This design was run with a modified .lib file in place of the original IHP SG13G2 PDK's. Gate delays, capacitances and power were changed (see the excerpt below), so these are not the results of the original IHP SG13G2. The PDK's .lef, .gds and wire RC files are unchanged.

### config.mk
export PLATFORM = ihp-sg13g2
export DESIGN_NAME = ecc_130_enc_wr_stage_flat
export DESIGN_NICKNAME = d
export VERILOG_FILES = /design/src/rtl/ecc_130_enc_wr_stage_if.sv /design/src/rtl/ecc_130_enc_wr_stage.sv /design/src/flat_wrapper.sv
export SDC_FILE = /design/constraint.sdc
export NUM_CORES = 1
export LEC_CHECK = 0
export ABC_AREA = 0
export ABC_CLOCK_PERIOD_IN_PS = 2700
export BUFFER_PORTS_ARGS = -buffer_cell sg13g2_buf_2
export CORE_AREA = 18 18 263 144
export CTS_CLUSTER_SIZE = 7
export DETAILED_ROUTE_END_ITERATION = 10
export DIE_AREA = 0 0 281 162
export HOLD_SLACK_MARGIN = 0.15
export LIB_FILES = /design/modified/sg13g2_stdcell_typ_1p20V_25C.lib
export PLACE_DENSITY_LB_ADDON = 0.2
export SLEW_MARGIN = 20
export SYNTH_ARGS = -nofsm -noshare
export SYNTH_HDL_FRONTEND = slang
export SYNTH_SLANG_ARGS = --single-unit
### constraint.sdc
create_clock -name clk -period 2.7 [get_ports clk]
set_clock_uncertainty 0.1 [all_clocks]
set_input_delay 0.54 -clock clk [delete_from_list [all_inputs] [get_ports clk]]
set_output_delay 0.54 -clock clk [all_outputs]
set_load 0.05 [all_outputs]
### src/rtl/ecc_130_enc_wr_stage_if.sv
// Valid/ready bundle between the FIFO write requester, the encoder stage and the storage array.
// The slave side is the encoder stage; the master side drives beats in and drains them.
interface ecc_130_enc_wr_stage_if #(
    parameter int DATA_WIDTH   = 130,
    parameter int PARITY_WIDTH = 9
);
    logic                    in_valid;
    logic                    in_ready;
    logic [DATA_WIDTH-1:0]   in_data;
    logic                    out_valid;
    logic                    out_ready;
    logic [DATA_WIDTH-1:0]   out_data;
    logic [PARITY_WIDTH-1:0] out_parity;
    logic                    out_fault;

    modport slave (
        input  in_valid, in_data, out_ready,
        output in_ready, out_valid, out_data, out_parity, out_fault
    );

    modport master (
        output in_valid, in_data, out_ready,
        input  in_ready, out_valid, out_data, out_parity, out_fault
    );
endinterface

### src/rtl/ecc_130_enc_wr_stage.sv
// Registered write-side SECDED encoder for 130-bit FIFO words with lockstep-checked parity
// generation, sticky fault status and one-shot single/double-bit error injection.
module ecc_130_enc_wr_stage #(
    parameter int DATA_WIDTH   = 130,
    parameter int PARITY_WIDTH = 9
) (
    input  logic                         clk,
    input  logic                         rst,
    ecc_130_enc_wr_stage_if.slave        bus,
    input  logic                         bypass,
    input  logic                         ecc_fault_detc_en,
    input  logic                         lock_tst,
    input  logic                         inj_sbit_req,
    input  logic                         inj_dbit_req,
    output logic                         inj_armed,
    output logic                         ecc_fault,
    output logic                         fault_sticky,
    output logic [7:0]                   fault_cnt,
    input  logic                         fault_clr
);

    localparam int CW_LEN = DATA_WIDTH + PARITY_WIDTH - 1;

    typedef enum logic [1:0] {
        INJ_IDLE,
        INJ_SBIT,
        INJ_DBIT
    } inj_state_e;

    // Hamming positions 1..CW_LEN; data bits occupy the non-power-of-two slots in order.
    function automatic logic [PARITY_WIDTH-1:0] encode(input logic [DATA_WIDTH-1:0] d);
        logic [PARITY_WIDTH-1:0] p;
        logic [7:0]              di;
        logic [7:0]              pos_b;
        p  = '0;
        di = 8'd0;
        for (int pos = 1; pos <= CW_LEN; pos++) begin
            pos_b = 8'(pos);
            if ((pos_b & (pos_b - 8'd1)) != 8'd0) begin
                if (d[di]) p[7:0] = p[7:0] ^ pos_b;
                di = di + 8'd1;
            end
        end
        p[PARITY_WIDTH-1] = ^{d, p[7:0]};
        return p;
    endfunction

    inj_state_e              inj_state_q, inj_state_d;
    logic                    inj_armed_q;
    logic                    out_valid_q;
    logic [DATA_WIDTH-1:0]   out_data_q, out_data_d;
    logic [PARITY_WIDTH-1:0] out_parity_q, out_parity_d;
    logic                    out_fault_q;
    logic                    ecc_fault_q;
    logic                    fault_sticky_q, fault_sticky_d;
    logic [7:0]              fault_cnt_q, fault_cnt_d;

    logic                    accept;
    logic                    beat_fault;
    logic                    fault_acc;
    logic [1:0]              inj_mask;
    logic [PARITY_WIDTH-1:0] par_c0, par_c1, par_c1_chk;

    assign bus.in_ready = ~out_valid_q | bus.out_ready;
    assign accept       = bus.in_valid & bus.in_ready;

    // Both copies must survive synthesis as separate logic for the compare to mean anything.
    assign par_c0     = encode(bus.in_data);
    assign par_c1     = encode(bus.in_data);
    assign par_c1_chk = par_c1 ^ {{(PARITY_WIDTH-1){1'b0}}, lock_tst};
    assign beat_fault = ecc_fault_detc_en & ~bypass & (par_c0 != par_c1_chk);
    assign fault_acc  = accept & beat_fault;

    always_comb begin
        // NOTE: every variable gets a default before any branch so no latch is inferred.
        inj_state_d = accept ? INJ_IDLE : inj_state_q;
        if (inj_dbit_req) begin
            inj_state_d = INJ_DBIT;
        end else if (inj_sbit_req && (inj_state_d != INJ_DBIT)) begin
            inj_state_d = INJ_SBIT;
        end

        unique case (inj_state_q)
            INJ_SBIT: inj_mask = 2'b01;
            INJ_DBIT: inj_mask = 2'b11;
            default:  inj_mask = 2'b00;
        endcase

        out_data_d   = bus.in_data ^ {{(DATA_WIDTH-2){1'b0}}, inj_mask};
        out_parity_d = bypass ? '0 : par_c0;

        fault_sticky_d = fault_sticky_q;
        fault_cnt_d    = fault_cnt_q;
        if (fault_clr) begin
            fault_sticky_d = fault_acc;
            fault_cnt_d    = fault_acc ? 8'd1 : 8'd0;
        end else if (fault_acc) begin
            fault_sticky_d = 1'b1;
            if (fault_cnt_q != 8'hFF) fault_cnt_d = fault_cnt_q + 8'd1;
        end
    end

    always_ff @(posedge clk) begin
        // NOTE: sequential state uses non-blocking assignments so all registers update together.
        if (rst) begin
            // NOTE: the datapath register is reset as well because out_data/out_parity must read 0.
            inj_state_q    <= INJ_IDLE;
            inj_armed_q    <= 1'b0;
            out_valid_q    <= 1'b0;
            out_data_q     <= '0;
            out_parity_q   <= '0;
            out_fault_q    <= 1'b0;
            ecc_fault_q    <= 1'b0;
            fault_sticky_q <= 1'b0;
            fault_cnt_q    <= 8'd0;
        end else begin
            inj_state_q    <= inj_state_d;
            inj_armed_q    <= (inj_state_d != INJ_IDLE);
            ecc_fault_q    <= fault_acc;
            fault_sticky_q <= fault_sticky_d;
            fault_cnt_q    <= fault_cnt_d;
            if (accept) begin
                out_valid_q  <= 1'b1;
                out_data_q   <= out_data_d;
                out_parity_q <= out_parity_d;
                out_fault_q  <= beat_fault;
            end else if (bus.out_ready) begin
                out_valid_q  <= 1'b0;
            end
        end
    end

    assign bus.out_valid  = out_valid_q;
    assign bus.out_data   = out_data_q;
    assign bus.out_parity = out_parity_q;
    assign bus.out_fault  = out_fault_q;
    assign inj_armed      = inj_armed_q;
    assign ecc_fault      = ecc_fault_q;
    assign fault_sticky   = fault_sticky_q;
    assign fault_cnt      = fault_cnt_q;

endmodule

### src/flat_wrapper.sv
// flat-port wrapper written by rule: the top's interface ports become plain ports
module ecc_130_enc_wr_stage_flat 
#(
    parameter int DATA_WIDTH   = 130,
    parameter int PARITY_WIDTH = 9
)
  (clk, rst, bypass, ecc_fault_detc_en, lock_tst, inj_sbit_req, inj_dbit_req, inj_armed, ecc_fault, fault_sticky, fault_cnt, fault_clr, bus_in_valid, bus_in_data, bus_out_ready, bus_in_ready, bus_out_valid, bus_out_data, bus_out_parity, bus_out_fault);
  ecc_130_enc_wr_stage_if #(.DATA_WIDTH(DATA_WIDTH), .PARITY_WIDTH(PARITY_WIDTH)) bus_i ();
  input  logic clk;
  input  logic rst;
  input  logic bypass;
  input  logic ecc_fault_detc_en;
  input  logic lock_tst;
  input  logic inj_sbit_req;
  input  logic inj_dbit_req;
  output logic inj_armed;
  output logic ecc_fault;
  output logic fault_sticky;
  output logic [7:0] fault_cnt;
  input  logic fault_clr;
  input wire logic [$bits(bus_i.in_valid)-1:0] bus_in_valid;
  input wire logic [$bits(bus_i.in_data)-1:0] bus_in_data;
  input wire logic [$bits(bus_i.out_ready)-1:0] bus_out_ready;
  output wire logic [$bits(bus_i.in_ready)-1:0] bus_in_ready;
  output wire logic [$bits(bus_i.out_valid)-1:0] bus_out_valid;
  output wire logic [$bits(bus_i.out_data)-1:0] bus_out_data;
  output wire logic [$bits(bus_i.out_parity)-1:0] bus_out_parity;
  output wire logic [$bits(bus_i.out_fault)-1:0] bus_out_fault;
  assign bus_i.in_valid = bus_in_valid;
  assign bus_i.in_data = bus_in_data;
  assign bus_i.out_ready = bus_out_ready;
  assign bus_in_ready = bus_i.in_ready;
  assign bus_out_valid = bus_i.out_valid;
  assign bus_out_data = bus_i.out_data;
  assign bus_out_parity = bus_i.out_parity;
  assign bus_out_fault = bus_i.out_fault;
  ecc_130_enc_wr_stage #(.DATA_WIDTH(DATA_WIDTH), .PARITY_WIDTH(PARITY_WIDTH)) u_core (.clk(clk), .rst(rst), .bus(bus_i), .bypass(bypass), .ecc_fault_detc_en(ecc_fault_detc_en), .lock_tst(lock_tst), .inj_sbit_req(inj_sbit_req), .inj_dbit_req(inj_dbit_req), .inj_armed(inj_armed), .ecc_fault(ecc_fault), .fault_sticky(fault_sticky), .fault_cnt(fault_cnt), .fault_clr(fault_clr));
endmodule
### ihp-sg13g2_excerpts/config.mk
# Some lines of ihp-sg13g2/config.mk
# The design's config.mk overrides what is set with ?=.
export DONT_USE_CELLS += \
sg13g2_lgcp_1 \
sg13g2_sighold \
sg13g2_slgcp_1 \
sg13g2_dfrbp_2
export IO_PLACER_V ?= Metal2
export IO_PLACER_H ?= Metal3
export MIN_ROUTING_LAYER    ?= Metal2
export MAX_ROUTING_LAYER    ?= Metal5
### ihp-sg13g2_excerpts/tech.lef
# Some lines of ihp-sg13g2/lef/sg13g2_tech.lef
LAYER Metal2
  TYPE ROUTING ;
  DIRECTION VERTICAL ;
  PITCH 0.48 ;
  WIDTH 0.20 ;
END Metal2
LAYER Metal3
  TYPE ROUTING ;
  DIRECTION HORIZONTAL ;
  PITCH 0.42 ;
  WIDTH 0.20 ;
END Metal3
LAYER Metal4
  TYPE ROUTING ;
  DIRECTION VERTICAL ;
  PITCH 0.48 ;
  WIDTH 0.20 ;
END Metal4
LAYER Metal5
  TYPE ROUTING ;
  DIRECTION HORIZONTAL ;
  PITCH 0.42 ;
  WIDTH 0.20 ;
END Metal5
# Some lines of ihp-sg13g2/lef/sg13g2_stdcell.lef
SITE CoreSite
  CLASS CORE ;
  SIZE 0.48 BY 3.78 ;
END CoreSite
### ihp-sg13g2_excerpts/setRC.tcl
# Some lines of ihp-sg13g2/setRC.tcl
# kohm/um and pF/um, for estimates until the routed wires are extracted.
set_layer_rc -layer Metal2 -resistance 2.53519E-03 -capacitance 1.69121E-04
set_layer_rc -layer Metal3 -resistance 1.54329E-03 -capacitance 1.82832E-04
set_layer_rc -layer Metal4 -resistance 6.31424E-04 -capacitance 1.66454E-04
set_layer_rc -layer Metal5 -resistance 6.84051E-04 -capacitance 8.57431E-05
set_wire_rc -signal -resistance 2.07259E-03 -capacitance 1.73072E-04
set_wire_rc -clock -resistance 2.48603E-03 -capacitance 1.44812E-04
### ihp-sg13g2_excerpts/modified/cells.lib
/* Modified .lib (not the original IHP SG13G2 values) */
/* An excerpt, not the whole library; the values are the modified ones that the flow read. Cells:
   for some kinds of gate, the type with the most instances after synthesis (run 1). Some cells of
   the worst setup path after synthesis (run 1) are included. Some of that path's arcs have their
   delay table, with only the index points near the path's slews and loads. Where several tables fit
   an arc's edges, the slowest sets its delay; tables that set no delay on this path are left out.
   The other tables are samples, cut to their first index points. Other cells, attributes and tables
   are omitted. */
/* /design/modified/sg13g2_stdcell_typ_1p20V_25C.lib (modified) */
library (sg13g2_stdcell_typ_1p20V_25C) {
  delay_model : table_lookup;
  capacitive_load_unit (1,pf);
  leakage_power_unit : "1pW";
  time_unit : "1ns";
  voltage_unit : "1V";
  nom_voltage : 1.2;
  power_lut_template (POWER_7x7ds1) {
    variable_1 : input_transition_time;
    variable_2 : total_output_net_capacitance;
  }
  lu_table_template (TIMING_DELAY_7x7ds1) {
    variable_1 : input_net_transition;
    variable_2 : total_output_net_capacitance;
  }
  power_lut_template (passive_POWER_7x1ds1) {
    variable_1 : input_transition_time;
  }
  cell (sg13g2_a21oi_1) {
    area : 9.072;
    cell_leakage_power : 121.346;
    pin (Y) {
      direction : "output";
      function : "!((A1*A2)+B1)";
    }
    pin (A1) {
      direction : "input";
      capacitance : 0.0039181;
      rise_capacitance : 0.0038817;
      fall_capacitance : 0.0039545;
    }
    pin (A2) {
      direction : "input";
      capacitance : 0.00396434;
      rise_capacitance : 0.00402457;
      fall_capacitance : 0.00390411;
    }
    pin (B1) {
      direction : "input";
      capacitance : 0.00374178;
      rise_capacitance : 0.00383344;
      fall_capacitance : 0.00365013;
    }
  }
  cell (sg13g2_a21oi_2) {
    area : 14.5152;
    pin (Y) {
      direction : "output";
      function : "!((A1*A2)+B1)";
      timing () {
        related_pin : "B1";
        timing_sense : negative_unate;
        timing_type : combinational;
        when : "(A1 * !A2)";
        cell_rise (TIMING_DELAY_7x7ds1) {
          index_1 ("0.0186, 0.0966");
          index_2 ("0.001, 0.0468");
          values ( \
            "0.0317574, 0.139986", \
            "0.0521829, 0.167823" \
          );
        }
      }
    }
    pin (A1) {
      direction : "input";
      capacitance : 0.00755695;
      rise_capacitance : 0.00748554;
      fall_capacitance : 0.00762835;
    }
    pin (A2) {
      direction : "input";
      capacitance : 0.00790436;
      rise_capacitance : 0.00802277;
      fall_capacitance : 0.00778596;
    }
    pin (B1) {
      direction : "input";
      capacitance : 0.00733214;
      rise_capacitance : 0.00751615;
      fall_capacitance : 0.00714813;
    }
  }
  cell (sg13g2_and3_2) {
    area : 12.7008;
    cell_leakage_power : 147.989;
    pin (X) {
      direction : "output";
      function : "(A*B*C)";
      timing () {
        related_pin : "C";
        timing_sense : positive_unate;
        timing_type : combinational;
        cell_rise (TIMING_DELAY_7x7ds1) {
          index_1 ("0.0186, 0.0966");
          index_2 ("0.001, 0.0468");
          values ( \
            "0.166265, 0.284515", \
            "0.206194, 0.324813" \
          );
        }
      }
    }
    pin (A) {
      direction : "input";
      capacitance : 0.00321862;
      rise_capacitance : 0.00321392;
      fall_capacitance : 0.00322332;
    }
    pin (B) {
      direction : "input";
      capacitance : 0.00318019;
      rise_capacitance : 0.00323925;
      fall_capacitance : 0.00312113;
    }
    pin (C) {
      direction : "input";
      capacitance : 0.00318508;
      rise_capacitance : 0.00325831;
      fall_capacitance : 0.00311185;
    }
  }
  cell (sg13g2_buf_1) {
    area : 7.2576;
    cell_leakage_power : 140.103;
    pin (X) {
      direction : "output";
      function : "A";
    }
    pin (A) {
      direction : "input";
      capacitance : 0.00192388;
      rise_capacitance : 0.00194882;
      fall_capacitance : 0.00189894;
    }
  }
  cell (sg13g2_buf_4) {
    area : 14.5152;
    pin (X) {
      direction : "output";
      function : "A";
      timing () {
        related_pin : "A";
        timing_sense : positive_unate;
        timing_type : combinational;
        cell_fall (TIMING_DELAY_7x7ds1) {
          index_1 ("0.0186, 0.0966, 0.174");
          index_2 ("0.001, 0.0936, 0.156");
          values ( \
            "0.0849247, 0.172239, 0.2204", \
            "0.135789, 0.224475, 0.27285", \
            "0.169354, 0.260877, 0.309208" \
          );
        }
      }
    }
    pin (A) {
      direction : "input";
      capacitance : 0.00314683;
      rise_capacitance : 0.00328032;
      fall_capacitance : 0.00301334;
    }
  }
  cell (sg13g2_dfrbpq_1) {
    area : 48.9888;
    cell_leakage_power : 336.941;
    pin (Q) {
      direction : "output";
      function : "IQ";
      timing () {
        related_pin : "CLK";
        timing_sense : non_unate;
        timing_type : rising_edge;
        cell_rise (TIMING_DELAY_7x7ds1) {
          index_1 ("0.0186, 0.0966, 0.174");
          index_2 ("0.001, 0.0234, 0.039");
          values ( \
            "0.196953, 0.279161, 0.333739", \
            "0.244293, 0.327225, 0.381949", \
            "0.276636, 0.359415, 0.414125" \
          );
        }
      }
    }
    pin (CLK) {
      direction : "input";
      capacitance : 0.0025758;
      rise_capacitance : 0.0027615;
      fall_capacitance : 0.00235916;
      internal_power () {
        rise_power (passive_POWER_7x1ds1) {
          index_1 ("0.0186, 0.0966");
          values ( \
            "0.0129248, 0.0124728" \
          );
        }
      }
    }
    pin (D) {
      direction : "input";
      capacitance : 0.00132025;
      rise_capacitance : 0.00131086;
      fall_capacitance : 0.00132964;
    }
    pin (RESET_B) {
      direction : "input";
      capacitance : 0.00473059;
      rise_capacitance : 0.00473983;
      fall_capacitance : 0.00472289;
    }
    ff (IQ,IQN) {
      clear : "RESET_B'";
      clocked_on : "CLK";
      next_state : "D";
    }
  }
  cell (sg13g2_inv_1) {
    area : 5.4432;
    cell_leakage_power : 68.0435;
    pin (Y) {
      direction : "output";
      function : "!(A)";
      timing () {
        related_pin : "A";
        timing_sense : negative_unate;
        timing_type : combinational;
        cell_rise (TIMING_DELAY_7x7ds1) {
          index_1 ("0.0186, 0.0966");
          index_2 ("0.001, 0.0234");
          values ( \
            "0.0183026, 0.0755582", \
            "0.0354517, 0.113367" \
          );
        }
      }
    }
    pin (A) {
      direction : "input";
      capacitance : 0.0030395;
      rise_capacitance : 0.00309435;
      fall_capacitance : 0.00298465;
    }
  }
  cell (sg13g2_nand2_1) {
    area : 7.2576;
    cell_leakage_power : 103.994;
    pin (Y) {
      direction : "output";
      function : "!(A*B)";
      internal_power () {
        related_pin : "B";
        rise_power (POWER_7x7ds1) {
          index_1 ("0.0186, 0.0966, 0.174");
          index_2 ("0.001, 0.0234, 0.039");
          values ( \
            "0.00333758, 0.00359002, 0.00354779", \
            "0.00307656, 0.0033571, 0.003366", \
            "0.00327562, 0.00325159, 0.00331508" \
          );
        }
      }
    }
    pin (A) {
      direction : "input";
      capacitance : 0.00288593;
      rise_capacitance : 0.00292764;
      fall_capacitance : 0.00284422;
    }
    pin (B) {
      direction : "input";
      capacitance : 0.00297812;
      rise_capacitance : 0.00309603;
      fall_capacitance : 0.0028602;
    }
  }
  cell (sg13g2_nand2b_2) {
    area : 14.5152;
    pin (Y) {
      direction : "output";
      function : "!(!A_N*B)";
      timing () {
        related_pin : "A_N";
        timing_sense : positive_unate;
        timing_type : combinational;
        cell_rise (TIMING_DELAY_7x7ds1) {
          index_1 ("0.0186, 0.0966, 0.174");
          index_2 ("0.0468, 0.078");
          values ( \
            "0.185273, 0.244486", \
            "0.23973, 0.298973", \
            "0.277484, 0.336499" \
          );
        }
      }
    }
    pin (A_N) {
      direction : "input";
      capacitance : 0.00219968;
      rise_capacitance : 0.00223209;
      fall_capacitance : 0.00216728;
    }
    pin (B) {
      direction : "input";
      capacitance : 0.00561566;
      rise_capacitance : 0.00570838;
      fall_capacitance : 0.00552294;
    }
  }
  cell (sg13g2_nor2_1) {
    area : 7.2576;
    cell_leakage_power : 70.485;
    pin (Y) {
      direction : "output";
      function : "!(A+B)";
      timing () {
        related_pin : "B";
        timing_sense : negative_unate;
        timing_type : combinational;
        cell_rise (TIMING_DELAY_7x7ds1) {
          index_1 ("0.0186, 0.0966");
          index_2 ("0.001, 0.0234");
          values ( \
            "0.0287094, 0.135986", \
            "0.0472378, 0.164582" \
          );
        }
      }
    }
    pin (A) {
      direction : "input";
      capacitance : 0.00288865;
      rise_capacitance : 0.00286157;
      fall_capacitance : 0.00291572;
    }
    pin (B) {
      direction : "input";
      capacitance : 0.00277311;
      rise_capacitance : 0.00284313;
      fall_capacitance : 0.00270307;
    }
  }
  cell (sg13g2_o21ai_1) {
    area : 9.072;
    cell_leakage_power : 98.7792;
    pin (Y) {
      direction : "output";
      function : "!((A1+A2)*B1)";
      timing () {
        related_pin : "A1";
        timing_sense : negative_unate;
        timing_type : combinational;
        cell_rise (TIMING_DELAY_7x7ds1) {
          index_1 ("0.0186, 0.0966");
          index_2 ("0.001, 0.0234, 0.039");
          values ( \
            "0.0882308, 0.295188, 0.436899", \
            "0.12586, 0.337962, 0.480047" \
          );
        }
      }
    }
    pin (A1) {
      direction : "input";
      capacitance : 0.00387728;
      rise_capacitance : 0.00398381;
      fall_capacitance : 0.00377076;
    }
    pin (A2) {
      direction : "input";
      capacitance : 0.00384169;
      rise_capacitance : 0.00405667;
      fall_capacitance : 0.00362671;
    }
    pin (B1) {
      direction : "input";
      capacitance : 0.00369107;
      rise_capacitance : 0.00379456;
      fall_capacitance : 0.00358759;
    }
  }
  cell (sg13g2_or2_1) {
    area : 9.072;
    cell_leakage_power : 93.0649;
    pin (X) {
      direction : "output";
      function : "(A+B)";
      timing () {
        related_pin : "A";
        timing_sense : positive_unate;
        timing_type : combinational;
        cell_rise (TIMING_DELAY_7x7ds1) {
          index_1 ("0.0186, 0.0966");
          index_2 ("0.001, 0.0234, 0.039");
          values ( \
            "0.0462207, 0.10032, 0.135935", \
            "0.0766949, 0.131223, 0.166881" \
          );
        }
      }
    }
    pin (A) {
      direction : "input";
      capacitance : 0.00254281;
      rise_capacitance : 0.00253308;
      fall_capacitance : 0.00255254;
    }
    pin (B) {
      direction : "input";
      capacitance : 0.00236603;
      rise_capacitance : 0.00241943;
      fall_capacitance : 0.00231263;
    }
  }
  cell (sg13g2_tiehi) {
    area : 7.2576;
    cell_leakage_power : 36.001;
    pin (L_HI) {
      direction : "output";
      function : "1";
    }
  }
  cell (sg13g2_xnor2_1) {
    area : 14.5152;
    cell_leakage_power : 220.087;
    pin (Y) {
      direction : "output";
      function : "!(A^B)";
      internal_power () {
        related_pin : "B";
        rise_power (POWER_7x7ds1) {
          index_1 ("0.0186, 0.0966");
          index_2 ("0.001, 0.0234, 0.039");
          values ( \
            "0.00914786, 0.00910984, 0.0089023", \
            "0.00876009, 0.00894139, 0.00889733" \
          );
        }
      }
    }
    pin (A) {
      direction : "input";
      capacitance : 0.00567801;
      rise_capacitance : 0.00571153;
      fall_capacitance : 0.00564449;
    }
    pin (B) {
      direction : "input";
      capacitance : 0.00513919;
      rise_capacitance : 0.00516071;
      fall_capacitance : 0.00511768;
    }
  }
  cell (sg13g2_xor2_1) {
    area : 14.5152;
    pin (X) {
      direction : "output";
      function : "(A^B)";
      timing () {
        related_pin : "B";
        timing_sense : positive_unate;
        timing_type : combinational;
        when : "!A";
        cell_fall (TIMING_DELAY_7x7ds1) {
          index_1 ("0.0966, 0.174, 0.3294");
          index_2 ("0.001, 0.0234, 0.039");
          values ( \
            "0.109934, 0.171043, 0.205825", \
            "0.130764, 0.193411, 0.228609", \
            "0.160296, 0.226, 0.261265" \
          );
        }
      }
    }
    pin (A) {
      direction : "input";
      capacitance : 0.00580272;
      rise_capacitance : 0.00587179;
      fall_capacitance : 0.00573365;
    }
    pin (B) {
      direction : "input";
      capacitance : 0.00518697;
      rise_capacitance : 0.00526894;
      fall_capacitance : 0.00510499;
    }
  }
}
# results with the modified .lib
; Word level (Yosys, flattened, before mapping)
; Index checks and enable logic that the tools add are counted.
[totals]
output_inout_bits = 153
reg_bits = 154
word_cells = 303
[op_classes]
reduce_logical = 7
muxes = 143
bitwise = 138
n_addsub = 1
eq_ne = 5
[ops]
columns = cell, count
row1 = 7-bit two-way mux, 63
row2 = 6-bit two-way mux, 31
row3 = 4-bit inverter, 36
row4 = 138-bit parity, 1
row5 = 130-bit by 2-bit bitwise XOR with 130-bit output, 1
row6 = 3-bit inverter, 40
row7 = 5-bit inverter, 21
row8 = 8-bit two-way mux, 13
row9 = 5-bit two-way mux, 15
row10 = 6-bit inverter, 7
row11 = 2-bit inverter, 18
row12 = 4-bit two-way mux, 7
row13 = 1-bit inverter with 2-bit output, 6
row14 = 3-bit two-way mux, 3
row15 = 9-bit two-way mux, 1
row16 = 9-bit inequality test, 1
row17 = 9-bit by 1-bit bitwise XOR with 9-bit output, 1
row18 = 8-bit by 1-bit adder with 8-bit output (second input constant), 1
row19 = 2-bit two-way mux, 4
row20 = 8-bit inequality test (second input constant), 1
row21 = 2-bit nonzero test, 4
row22 = 7-bit inverter, 1
row23 = 1-bit two-way mux, 5
row24 = 1-bit AND, 4
row25 = 8 further kinds, 9

; Depth between registers and ports, before layout
; Gate-level depths: netlist (run 1).
[depth]
ltp_word = 266
mapped_depth = 13
mapped_depth_nobuf = 11

; Worst setup path before layout (run 1)
; No wires, ideal clock.
[synth_path]
path_type = input-to-reg
from = input bus_out_ready
to = register u_core.fault_cnt_q[5] (netlist: u_core.fault_cnt[5])
path_slack_ns = 0.260
arrival_ns = 2.189
setup_time_ns = 0.151
n_path_buf = 3
stages = 13
cell_sequence = nand2b_2 -> nand2_1 -> buf_4 -> nor2_2 -> buf_8 -> nand3_1 -> buf_2 -> a21oi_2 -> and3_2 -> and3_2 -> nand2_1 -> xor2_1 -> nor2_1
[synth_via]
elab_chain_cells = 5
[synth_lines]
columns = element, line_no
row1 = "start, declared", flat_wrapper.sv:23  ; input wire logic [$bits(bus_i.out_ready)-1:0] bus_out_ready;
row2 = 1-bit bitwise OR, ecc_130_enc_wr_stage.sv:64  ; assign bus.in_ready = ~out_valid_q | bus.out_ready;
row3 = 1-bit AND, ecc_130_enc_wr_stage.sv:65  ; assign accept = bus.in_valid & bus.in_ready;
row4 = 1-bit AND, ecc_130_enc_wr_stage.sv:72  ; assign fault_acc = accept & beat_fault;
row5 = 2-bit nonzero test (no source line), --
row6 = 2-bit AND reduction (no source line), --
row7 = "end signal, assigned", ecc_130_enc_wr_stage.sv:121  ; fault_cnt_q <= fault_cnt_d;
row8 = "end, declared", ecc_130_enc_wr_stage.sv:56  ; logic [7:0] fault_cnt_q, fault_cnt_d;
; Every way passes these cells.
; A chain may end at the register's enable or synchronous reset.

; Final worst setup path (run 1)
[layout_path]
from = input bus_in_data[110]
to = register u_core.out_parity_q[8] (netlist: u_core.bus.out_parity[8])
[layout_via]
elab_chain_cells = 32
[layout_lines]
columns = element, line_no
row1 = "start, declared", flat_wrapper.sv:22  ; input wire logic [$bits(bus_i.in_data)-1:0] bus_in_data;
row2 = 7-bit two-way mux, ecc_130_enc_wr_stage.sv:40  ; if (d[di]) p[7:0] = p[7:0] ^ pos_b;
row3 = 6-bit inverter (no source line), --
row4 = 7-bit two-way mux (3 in a row), ecc_130_enc_wr_stage.sv:40
row5 = 5-bit inverter (no source line), --
row6 = 7-bit two-way mux, ecc_130_enc_wr_stage.sv:40
row7 = 6-bit inverter (no source line), --
row8 = 7-bit two-way mux (3 in a row), ecc_130_enc_wr_stage.sv:40
row9 = 6-bit inverter (no source line), --
row10 = (+10 left out), --
row11 = 3-bit inverter (no source line), --
row12 = 8-bit two-way mux, ecc_130_enc_wr_stage.sv:40
row13 = 4-bit inverter (no source line), --
row14 = 8-bit two-way mux (3 in a row), ecc_130_enc_wr_stage.sv:40
row15 = 3-bit inverter (no source line), --
row16 = 8-bit two-way mux, ecc_130_enc_wr_stage.sv:40
row17 = 138-bit parity (*), ecc_130_enc_wr_stage.sv:44  ; p[PARITY_WIDTH-1] = ^{d, p[7:0]};
row18 = 9-bit two-way mux (*), ecc_130_enc_wr_stage.sv:90  ; out_parity_d = bypass ? '0 : par_c0;
row19 = "end signal, assigned", ecc_130_enc_wr_stage.sv:125  ; out_parity_q <= out_parity_d;
row20 = "end, declared", ecc_130_enc_wr_stage.sv:52  ; logic [PARITY_WIDTH-1:0] out_parity_q, out_parity_d;
; Every way passes the cells marked *; elsewhere a longest branch is shown, timed or not.

; The excerpt's cells in the synthesized netlist (run 1)
[synth_cells_by_type]
columns = cell, count, area_um2
row1 = nand2_1, 264, 1916.0
row2 = xnor2_1, 247, 3585.3
row3 = dfrbpq_1, 154, 7544.3
row4 = a21oi_1, 136, 1233.8
row5 = buf_1, 49, 355.6
row6 = xor2_1, 39, 566.1
row7 = nor2_1, 21, 152.4
row8 = o21ai_1, 4, 36.3
row9 = inv_1, 4, 21.8
row10 = and3_2, 2, 25.4
row11 = a21oi_2, 1, 14.5
row12 = buf_4, 1, 14.5
row13 = nand2b_2, 1, 14.5
row14 = or2_1, 1, 9.1
row15 = tiehi, 1, 7.3
row16 = other types (10), 25, 266.4
row17 = total, 950, 15763.2

; Cell delays on the worst setup path before layout (run 1)
; No wires, ideal clock.
[synth_launch]
path_type = input-to-reg
input_arrival_ns = 0.5400
[synth_path_arcs]
columns = cell, pins, edge_in_out, input_slew_ns, fanout, load_cap_pF, arc_delay_ns
row1 = nand2b_2, A_N->Y, rise->rise, 0.0000, 4, 0.0604, 0.1981
row2 = nand2_1, B->Y, rise->fall, 0.2243, 1, 0.0030, 0.1249
row3 = buf_4, A->X, fall->fall, 0.0745, 9, 0.0204, 0.1398
row4 = nor2_2, B->Y, fall->rise, 0.0438, 1, 0.0074, 0.0473
row5 = buf_8, A->X, rise->rise, 0.0426, 10, 0.0393, 0.1123
row6 = nand3_1, C->Y, rise->fall, 0.0460, 1, 0.0022, 0.1000
row7 = buf_2, A->X, fall->fall, 0.0613, 5, 0.0199, 0.1450
row8 = a21oi_2, B1->Y, fall->rise, 0.0601, 3, 0.0116, 0.0686
row9 = and3_2, C->X, rise->rise, 0.0713, 3, 0.0115, 0.2204
row10 = and3_2, C->X, rise->rise, 0.0806, 3, 0.0123, 0.2272
row11 = nand2_1, B->Y, rise->fall, 0.0823, 1, 0.0051, 0.1008
row12 = xor2_1, B->X, fall->fall, 0.1220, 1, 0.0027, 0.1215
row13 = nor2_1, B->Y, fall->rise, 0.0713, 1, 0.0013, 0.0428
[synth_capture]
arrival_ns = 2.1887
required_ns = 2.4489
path_slack_ns = 0.2601

# results with the modified .lib
==> summary by stage, run 1 <==
STA
Static timing analysis puts the maximum clock frequency at 403 MHz. Measured against its own limit, the worst slew margin works out to 87.0%. The measured slew at the worst slew-check pin is 0.326 ns.

The final hold violation count came to 0. The part of the cycle the worst path needs is 91.9%. Counting I/O delays and the setup requirement, the final critical path takes 2.48 ns.

Setup repair after global routing left no endpoint under its margin. The max-slew violation total from the final report is 0. The total setup violations reported at the end of the flow is 0. The max-fanout violation count is 1.

The aggregate negative setup slack is 0 ns.

Synthesis
The cell count after synthesis came out at 950. Sorting the synthesized cells by area gives the leading types as dfrbpq_1 48%, xnor2_1 23%, nand2_1 12%. The biggest area contributor in the post-synthesis netlist is dfrbpq_1. The count of yosys warnings during synthesis is 1.

The cell area that synthesis handed to floorplanning was 15800 µm². The number of distinct library cells after synthesis is 25. The flip-flop and latch count after synthesis is 154. The portion of synthesized cell area occupied by the leading cell type is 47.9%. The share of the yosys chip area belonging to registers is 47.9%. Dividing the synthesized area by the synthesized cell count gives 16.6 µm².

Run status
The final reports fail on fanout limit. The flow ran to the end, but the final reports show violations.

Floorplan
The die boundary width is 281 µm. The floorplan row count is 33. The floorplan die area is 45500 µm². Once the floorplan was initialized, standard cells occupied 51.7% of the core.

The die boundary height is 162 µm. The design received a total of 0 well taps at floorplan. The number of top-level design ports is 293.

The standard cell core area is 30500 µm².

Worst setup path
The delay of the slowest cell on the worst path is 0.50 ns. The cell that appears most often on the critical path is xnor2_1. The arrival time of the worst setup path is 2.71 ns. In this design, the largest share of critical-path delay is due to XOR/XNOR gates. Among all stages on the critical path, the largest delay is contributed by dlygate4sd3_1. The worst setup path is captured at a flip-flop. The data required time of the worst path is 2.93 ns.

The setup path with the least slack is of type in2reg. The critical-path maximum fanout is 2. The buffering stage count on the worst path with inverters included is 2.

Walking the worst path, the cells encountered are dlygate4sd3_1, buf_2, xnor2_1, xnor2_1, xnor2_1, xnor2_1, xnor2_1, xnor2_1, xnor2_1, xor2_1, xnor2_1, xnor2_1, o21ai_1. The launching element type of the critical path is an input pin.

CTS
The latest clock arrival within the worst-skew pair is 0.50 ns. The number of gates resized after CTS is 0. The CTS tree is done. The maximum buffer depth of the clock tree is 3. The number of buffers added by the clock tree synthesis step is 49.

The clock slew at the register clock pins of the worst setup and hold paths is 0.04 ns. The buffer type at the clock tree root is buf_8. Clock tree synthesis found a total of 154 sinks. The H-tree was split into 5 levels.

Layout
Of the cells placed in the final design, the portion with a size suffix greater than 1 is 24.0%. The post-route cell area is 21400 µm². The number of antenna repair diodes is 0. From synthesis to final layout, the design area changed by 35.9%. The final-stage net count is 1625.

Route
Dividing the detail-routed via count by the number of cells gives 5.21. Wires add up to 43000 µm. The pre-antenna-repair detailed-routing pass consisted of 4 iterations. The remaining routing DRC violations is 0. The number of DRC markers in iteration 0 is 366. The final routed wire length divided by cell count is 28.9 µm. The final route contains 7756 vias. The post-route antenna net violation count is 0.

Power
For this design the static power due to leakage is 558 nW. For this design the ratio of total power to cell area is 446 nW/µm². VDD sags by at most 0.0177 V.

Hold path
The path class of the tightest hold or removal check is in2reg.

Place
The HPWL reported at the end of detailed placement is 36200 µm. The number of buffers inserted by port buffering is 292. After detailed placement, the total cell area comes to 19700 µm².

At the end of routability-driven placement, the weighted congestion stood at 0.571.

Global routing
The via count of the first global-routing pass came to 8437. The largest net degree at the start of global routing is 17. Global routing used 12.4% of the available tracks across all layers. The residual overflow from global routing is 0. The initial antenna violation count came to 0.

The global-route wire length before repair is 63300 µm.

Flow run
The tool flagged a number of max-cap violations equal to 0.
-- final timing paths --
check                                           from                  endpoint  slack [ns]  cells after the start
worst max-delay path                bus_in_data[110]  u_core.bus.out_parity[8]        0.22                     13
worst min-delay path                 bus_in_data[26]   u_core.bus.out_data[26]        0.18                      3
worst max register to register  u_core.bus.out_valid     u_core.inj_state_q[0]        0.54                      8
worst min register to register   u_core.fault_sticky       u_core.fault_sticky        0.25                      1
-- state kept, by name, indices dropped and copies added, names as in the netlist --
| register | cells |
|---|---|
| u_core.fault_sticky | 1 |
| u_core.bus.out_valid | 1 |
| u_core.inj_state_q | 2 |
| u_core.inj_armed | 1 |
| u_core.bus.out_parity | 9 |
| u_core.bus.out_fault | 1 |
| u_core.bus.out_data | 130 |
| u_core.fault_cnt | 8 |
| u_core.ecc_fault | 1 |
-- placed cells by master (no fill, tap or decap) --
cell             n
nand3_1          3
nor2_2           1
a21o_1           1
xnor2_1        247
nand3b_1         1
and2_1           2
dlygate4sd3_1   10
and3_2           2
a21oi_2          1
nand2b_2         1
buf_2          304
nor2_1          21
o21ai_1          4
nor3_1           2
dfrbpq_1       154
nand2_1        264
buf_1           70
nand2b_1         3
xor2_1          39
a22oi_1          9
buf_16          16
tiehi          154
inv_1           10
buf_8           33
a21oi_1        136
or2_1            1
-- per-layer routing --
metal / track usage (%) / part of all wire (%) / wire, µm / vias to the layer above
Metal1: - / - / - / 4063
Metal2: 28.7 / 50 / 21600 / 3570
Metal3: 21.6 / 48 / 20700 / 123
Metal4: 0 / 1.7 / 749 / 0
Metal5: 0 / 0 / 0 / -
-- worst register-to-register path: cells and delay by family, from the launching register on --
kind            cells  stage delay [ns]
compound gates      1             0.10
buf+inv             3             1.06
simple gates        4             0.50
flops               1             0.24
-- logic make-up (layout without fill, tap and decap cells) --
family	Yosys count	after routing	synth area share, %
AND/OR/NAND/NOR	301	301	14.2
flip-flops	154	154	47.9
buffers and inverters	57	443	2.75
XOR/XNOR	286	286	26.3
AO/OA/AOI/OAI	151	151	8.85
other	1	154	0.0460
-- report_power, final --
part | internal (mW) | switching [mW]
registers | 3.86 | 0.0650
logic | 1.35 | 1.58
clock network | 1.93 | 0.766
total | 7.15 | 2.41
-- what timing repair did --
item / in CTS / in global routing
hold buffers: 8 / 2
setup buffers: 0 / 0
endpoints found under the hold margin: 8 / 2
-- cell usage after synthesis --
cell type / instances
a21o_1: 1
a21oi_1: 136
a21oi_2: 1
a22oi_1: 9
and2_1: 2
and3_2: 2
buf_1: 49
buf_2: 2
buf_4: 1
buf_8: 1
dfrbpq_1: 154
inv_1: 4
nand2_1: 264
nand2b_1: 3
nand2b_2: 1
nand3_1: 3
nand3b_1: 1
nor2_1: 21
nor2_2: 1
nor3_1: 2
o21ai_1: 4
or2_1: 1
tiehi: 1
xnor2_1: 247
xor2_1: 39
-- cell type report --
cell class / count / area (µm²)
clock inverters: 6 / 32.7
multi-input cells: 738 / 7780
tie cells: 154 / 1120
clock buffers: 49 / 1500
repair buffers: 384 / 3430
fillers: 1514 / 9050
inverters: 4 / 21.8
flip-flops and latches: 154 / 7540
-- metrics by stage --
stage	total power, mW	utilization (%)	cells	worst slack, ns	hold slack, ns
3_3_place_gp	6.81	64.7	1424	0.102	0.228
6_report	9.56	70.3	1489	0.217	0.177
5_1_grt	9.86	70.3	1489	0.102	0.150
3_5_place_dp	6.86	64.7	1424	0.0170	0.231
2_1_floorplan	6.18	-	1103	0.260	0.343
4_1_cts	9.54	70.2	1487	0.251	0.150
Note: power is estimated with default switching activity, not from simulation.
==> inputs of run 2 (changes only) <==
--- a/config.mk
+++ b/config.mk
@@ -8,10 +8,11 @@
 export ABC_AREA = 0
 export ABC_CLOCK_PERIOD_IN_PS = 2700
 export BUFFER_PORTS_ARGS = -buffer_cell sg13g2_buf_2
-export CORE_AREA = 18 18 263 144
+export CORE_AREA = 18 18 261 143
+export CTS_BUF_LIST = sg13g2_buf_4
 export CTS_CLUSTER_SIZE = 7
 export DETAILED_ROUTE_END_ITERATION = 10
-export DIE_AREA = 0 0 281 162
+export DIE_AREA = 0 0 279 161
 export HOLD_SLACK_MARGIN = 0.15
 export LIB_FILES = /design/modified/sg13g2_stdcell_typ_1p20V_25C.lib
 export PLACE_DENSITY_LB_ADDON = 0.2
# results with the modified .lib
==> run 2 against run 1 <==
Net effect: global-route usage increased by 0.47 points; the run still ends with fanout limit unresolved; cell area up 5.5%; largest power group unchanged; via count rose by 11%; sequential share of layout area shrank 1.8 points; sequential power about the same; power fell by 14%; critical path depth unchanged; critical path type unchanged; die area shrank 1.3%; register-to-register slack better by 0.11 ns; final cell count rose by 8.1%; setup slack got worse by 0.18 ns; non-clock buffer count rose by 121.
==> summary by stage, run 2 (synthesis gave the netlist of run 1 again) <==
STA
The final hold violation count is 0. The max-slew violation total from the final report came to 0. Dividing the final minimum period by the clock period gives 98.6%. Setup repair after global routing left no endpoint under its margin. For this run, the top clock speed supported by timing is 375 MHz. The worst pin sits at a relative slew slack of 87.6%. The aggregate negative setup slack is 0 ns.

The total setup violations reported at the end of the flow is 0. The max-fanout violation count is 1. At the pin with the least slew margin, the transition time is 0.310 ns. The time the worst path needs with I/O delays and setup is 2.66 ns.

Route
The total wire length is 45000 µm. The count of nets left with antenna violations once routing finished came out at 0. In the routed design, unresolved DRC markers number 0.

For this run, the detailed router's first-pass iteration total came to 5. The average vias per placed instance is 5.33. Across all layers, the routed design uses 8585 vias.

The final routed wire length divided by cell count is 27.9 µm. The number of DRC markers in iteration 0 is 496.

Worst setup path
The category of the worst setup path capture point is a flip-flop. Walking the worst path, the cells encountered are dlygate4sd3_1, buf_2, xnor2_1, xnor2_1, xnor2_1, xnor2_1, xnor2_1, xnor2_1, xnor2_1, xnor2_1, xnor2_1, xnor2_1, o21ai_1. The arrival time of the worst setup path is 2.93 ns.

The worst setup path is of the in2reg kind. The largest single stage delay on the critical path is 0.50 ns. Among cell families on the critical path, the largest total delay comes from XOR/XNOR gates. The slack of the worst reg-to-reg path is 0.65 ns. The number of logic stages on the critical path including buffering is 13. For the worst flop-to-flop path, the logic depth is 10.

Along the worst path, the maximum fanout reaches 3. The worst reg2reg path startpoint is u_core.bus.out_valid. The launching element type of the critical path is an input pin. The data required time of the worst path is 2.97 ns. The dominant cell type by count on the critical path is xnor2_1. The critical path contains buffers and inverters numbering 2 combined. The critical path's slowest cell is dlygate4sd3_1. In this run the critical register-to-register path is captured at u_core.fault_cnt[5].

Layout
The register with the most flip-flops in the layout has 130 of them. The share of final-layout standard cells stronger than drive strength 1 is 21.6%. Leaving out fill and tap cells, the most frequent cell in the layout is buf_2.

The final-stage net count is 1746. The filler-free cell count of the finished design is 1610. After filler insertion, the fill cell instance count of the layout stands at 1291. The top cell types in the final layout, fill and taps aside, are 294 x buf_2, 264 x nand2_1, 247 x xnor2_1. The number of antenna repair diodes is 0. The area overhead of the layout relative to synthesis is 43.4%.

Place
The number of placed cells counting well taps is 1422. After legalization and detailed placement, the total HPWL measured 34800 µm. The number of buffers inserted by port buffering is 292.

The congestion estimate from routability-driven global placement came to 0.538.

Floorplan
The die boundary width is 279 µm. The floorplan row count is 32. The initial utilization of the core area, before any placement, comes to 53.8%. The number of top-level design ports is 293. The tap cell instance count is 0. The standard cell core area is 29300 µm². The die boundary height is 161 µm. The die covers 44900 µm².

Global routing
The total routing resource utilization after global routing is 12.8%. The via count of the first global-routing pass is 8786. The first global-routing pass estimated 65400 µm of wire. Summed over all layers, the global routing overflow is 0. Entering global routing, the biggest net connects 17 pins.

The initial antenna violation count is 0.

CTS
The number of gates resized after CTS is 0. The maximum buffer depth of the clock tree is 3. After clock tree synthesis, the clock-pin slew on the worst setup and hold paths is 0.06 ns. The latest clock arrival within the worst-skew pair is 0.54 ns.

The number of buffers added by the clock tree synthesis step is 49. The depth of the CTS H-tree is 5. The clock drives 154 sinks. The CTS tree is done. The buffer type at the clock tree root is buf_4.

Power
In this run the power density over the cells is 365 nW/µm². The worst voltage drop across the vdd grid is 0.00809 V. The leakage power of the design is 497 nW.

Hold path
The beginning of the worst hold path is bus_in_data[63]. The cell depth of the worst min-delay path is 3. The worst hold path terminates at u_core.bus.out_data[63]. The worst min-delay path category is in2reg.

Flow run
The max capacitance violation total is 0.

Run status
The flow ran to the end, but the final reports show violations. The checks that failed: fanout limit.
-- run 2: cell types whose count changed in the layout (fill, tap and decap cells not counted) --
| cell | change |
|---|---|
| buf_8 | -33 |
| buf_1 | +9 |
| buf_2 | -10 |
| buf_4 | +49 |
| dlygate4sd3_1 | +122 |
| buf_16 | -16 |
-- run 2: what timing repair did --
item                       in CTS  in global routing
hold buffers                  117                 15
setup buffers                   0                  1
setup endpoints to repair       0                  1
hold endpoints to repair      117                 15
-- run 2: worst max path at each step --
stage,endpoint,from,slack [ns]
floorplan,u_core.fault_cnt[5],bus_out_ready,0.26
global placement,u_core.bus.out_parity[8],bus_in_data[111],0.13
detailed placement,u_core.bus.out_parity[8],bus_in_data[85],0.03
CTS,u_core.bus.out_parity[8],bus_in_data[85],0.07
global route,u_core.bus.out_parity[8],bus_in_data[85],0.006
finish,u_core.bus.out_parity[8],bus_in_data[85],0.04
-- run 2: routing by layer --
layer   GRT usage (%)  wire length [µm]  vias up
Metal1              -                 -     4306
Metal3           18.9             18100      312
Metal4          0.668              2370       10
Metal5              0                72        -
Metal2           33.4             24400     3957
-- run 2: cell type report --
| class | instances | area [µm²] | share of cell area (%) |
|---|---|---|---|
| repair buffers | 505 | 5400 | 23.9 |
| multi-input cells | 738 | 7780 | 34.4 |
| clock inverters | 6 | 32.7 | 0.144 |
| inverters | 4 | 21.8 | 0.0963 |
| flip-flops and latches | 154 | 7540 | 33.4 |
| tie cells | 154 | 1120 | 4.95 |
| clock buffers | 49 | 711 | 3.15 |
-- run 2: power breakdown --
part	switching, mW	internal [mW]
clock	0.578	0.734
combinational	1.57	1.46
sequential	0.0625	3.84
total	2.21	6.03
-- run 2: stage by stage --
step | hold slack, ns | total power [mW] | utilization [%] | area [µm²] | setup slack, ns
after floorplan | 0.343 | 6.18 | - | 16900 | 0.260
after global placement | 0.227 | 6.77 | 67.2 | 19700 | 0.129
after detailed placement | 0.232 | 6.80 | 67.2 | 19700 | 0.0336
after CTS | 0.150 | 8.18 | 76.2 | 22300 | 0.0743
after global routing | 0.150 | 8.53 | 77.1 | 22600 | 0.00620
final | 0.178 | 8.25 | 77.1 | 22600 | 0.0368
-- run 2: worst reg2reg max path, delay by kind of cell (launching register included) --
| family | cells | stage delay (ns) |
|---|---|---|
| XOR/XNOR | 1 | 0.12 |
| AO/OA/AOI/OAI | 1 | 0.10 |
| AND/OR/NAND/NOR | 8 | 1.33 |
| flip-flops | 1 | 0.25 |
==> inputs of run 3 (changes only) <==
--- a/config.mk
+++ b/config.mk
@@ -16,6 +16,7 @@
 export HOLD_SLACK_MARGIN = 0.15
 export LIB_FILES = /design/modified/sg13g2_stdcell_typ_1p20V_25C.lib
 export PLACE_DENSITY_LB_ADDON = 0.2
+export SETUP_SLACK_MARGIN = 0.5
 export SLEW_MARGIN = 20
 export SYNTH_ARGS = -nofsm -noshare
 export SYNTH_HDL_FRONTEND = slang
# results with the modified .lib
==> run 3 against run 2 <==
Net effect: the run still ends with fanout limit unresolved; maximum frequency is 21% higher; sequential share of layout area is 0.083 points lower; global-route usage is 0.098 points higher; clock power hardly changed; final cell count stayed put; core utilization is 0.19 points higher; cell area is 0.25% higher; hold slack better by 0.025 ns; die area stayed put; critical path depth is 1 lower; setup slack better by 0.47 ns; largest power group unchanged; highest routed layer unchanged.
==> summary by stage, run 3 (synthesis gave the netlist of run 1 again) <==
Run status
The flow ran to the end, but the final reports show violations. The checks that failed: fanout limit.

STA
The aggregate negative setup slack is 0 ns. The max-fanout violation count came to 1. The max-slew violation total from the final report is 0. At the pin with the least slew margin, the transition time is 0.294 ns. The smallest clock period supported by the final layout is computed as 2.19 ns. The highest achievable clock rate is 456 MHz. The final hold violation count is 0.

Once routing completed, OpenROAD measured the worst setup slack at 0.508 ns. Headroom to the max-slew limit came out at 88.3%. The total setup violations reported at the end of the flow is 0. The smallest hold slack is 0.203 ns. After layout, the worst path uses 81.2% of the clock period. Setup repair after global routing could not meet its margin everywhere.

Power
In this run switching power makes up 27.0% of total power. The power share of the sequential group is 47.1%. IR analysis of the VDD net gives a maximum drop of 0.0116 V. The analysis attributes to cell leakage a power of 500 nW. The switching component of the power is 2.24 mW. Of the total power, the clock network draws 16.1%. The internal portion of the total power is 6.05 mW.

The overall power of the completed layout is 8.29 mW. The proportion of power drawn by combinational gates is 36.8%. The cell area power density is 366 nW/µm².

Layout
The area growth from synthesis to layout is 43.7%. Summing all non-filler instances in the final layout gives an area of 22700 µm². The library cells used most frequently in the layout, excluding fill and tap cells, are 295 x buf_2, 262 x nand2_1, 247 x xnor2_1. The final-stage net count is 1746. Leaving out fill and tap cells, the most frequent cell in the layout is buf_2. The number of fill cells is 1282. Once layout is complete, the utilization of the core stands at 77.3%. The filler-free cell count of the finished design is 1610. The share of final-layout standard cells stronger than drive strength 1 is 21.9%.

The repair_antennas step left the layout with diodes totalling 0. The register with the most flip-flops in the layout has 130 of them.

Worst setup path
For the worst setup path, the data required time is 2.99 ns. The delay of the slowest cell on the worst path is 0.51 ns. Walking the worst path, the cells encountered are dlygate4sd3_1, buf_2, xnor2_1, xnor2_1, xnor2_1, xnor2_1, xnor2_1, xnor2_1, xnor2_1, xnor2_1, xnor2_1, o21ai_1.

The launching element type of the critical path is an input pin. The critical path's slowest cell is dlygate4sd3_1. The category of the worst setup path capture point is a flip-flop.

Data arrives at the worst endpoint at 2.48 ns. The dominant cell type by count on the critical path is xnor2_1. The category of the critical setup timing path is in2reg.

Of all nets on the critical path, the largest fanout is 3.

Floorplan
The total area inside the core boundary comes to 29300 µm². The initial core utilization is 53.8%. Measured along the y axis, the die boundary spans 161 µm. The floorplan die area is 44900 µm². Tap insertion was completed with 0 tapcells. The floorplan row count is 32. During I/O placement, the number of pins put on the boundary was 293. The die boundary width is 279 µm.

Place
The placed cell area is 19700 µm². The number of buffers inserted by port buffering is 292. Prior to clock tree synthesis, the placed netlist has a worst setup slack of 0.0473 ns. The number of placed cells counting well taps is 1417. The HPWL reported at the end of detailed placement is 35000 µm.

The congestion estimate from routability-driven global placement came to 0.549.

Route
The total wire length is 45300 µm. The routed layout has 8504 vias. The count of TritonRoute iterations in the first routing pass is 4. Dividing the detail-routed wire length by the instance count gives 28.1 µm.

For this run, design rule violations remaining after detail routing come to 0. In this run the remaining antenna-violating nets after routing total 0. The routed design uses 18400 µm of Metal3 wire. For this block, wires on Metal2 add up to 25200 µm.

The highest signal layer in the routed design is Metal5. After detailed routing, the Metal4 layer carries 1630 µm of wire. After detailed routing, the number of vias per cell comes to 5.28. The number of DRC markers in iteration 0 is 625.

Global routing
The total routing resource utilization after global routing is 12.9%. The via count of the first global-routing pass is 8739. Entering global routing, the biggest net connects 17 pins. The initial antenna violation count is 0. Global routing finished with a remaining overflow of 0. The global-route wire length before repair is 65900 µm.

CTS
The depth of the CTS H-tree is 5. The clock sink count is 154. The maximum buffer depth of the clock tree is 3. After clock tree synthesis, the clock-pin slew on the worst setup and hold paths is 0.06 ns. The buffer type at the clock tree root is buf_4.

The latest clock arrival within the worst-skew pair is 0.54 ns. TritonCTS built the clock tree. The number of clock buffers added by TritonCTS is 49.

Hold path
The worst min-delay path category is in2reg.

Flow run
Max-cap violations in this run came to 0.
[run 3: changes by cell type in the layout (fill, tap and decap cells not counted)]
cell           change
buf_1              -5
buf_8              +2
dlygate4sd2_1      +2
nand2_1            -2
nand2_2            +2
buf_2              +1
[run 3: power by group through the flow]
stage	clock (mW)	combinational, mW	sequential, mW
finish	1.33	3.05	3.91
global route	1.45	3.24	3.91
CTS	1.33	2.97	3.90
detailed placement	0	2.85	3.96
global placement	0	2.80	3.96
floorplan	0	1.96	4.22
[run 3: worst max-delay path: cells and delay by family]
| family | cells | cell delay (ns) |
|---|---|---|
| buffers and inverters | 2 | 0.67 |
| xor gates and xnor gates | 9 | 1.17 |
| AOI/OAI and AO/OA | 1 | 0.10 |
[run 3: per-layer routing]
metal   track usage, %  up-vias
Metal1               -     4307
Metal2            33.6     3965
Metal3            19.3      228
Metal4           0.406        4
Metal5               0        -
[run 3: path summary, 6_finish.rpt]
kind / startpoint / to / cells past startpoint / slack (ns)
setup / recovery: bus_in_data[35] / u_core.bus.out_parity[8] / 12 / 0.51
hold / removal: bus_in_data[123] / u_core.bus.out_data[123] / 3 / 0.20
setup reg to reg: u_core.bus.out_valid / u_core.bus.out_data[84] / 8 / 0.66
hold reg to reg: u_core.fault_cnt[6] / u_core.fault_cnt[6] / 2 / 0.25
[run 3: area by class of cell]
| type | count | area, µm² | share of cell area (%) |
|---|---|---|---|
| Multi-Input combinational cell | 738 | 7790 | 34.4 |
| Sequential cell | 154 | 7540 | 33.3 |
| Timing Repair Buffer | 505 | 5450 | 24.0 |
| Tie cell | 154 | 1120 | 4.93 |
| Clock buffer | 49 | 711 | 3.14 |
| Clock inverter | 6 | 32.7 | 0.144 |
| Inverter | 4 | 21.8 | 0.0961 |
[run 3: timing repair]
item,4_1_cts,5_1_grt
setup buffers,0,4
endpoints found under the hold margin,119,14
endpoints found under the setup margin,0,4
resized for setup,0,5
hold buffers,120,14
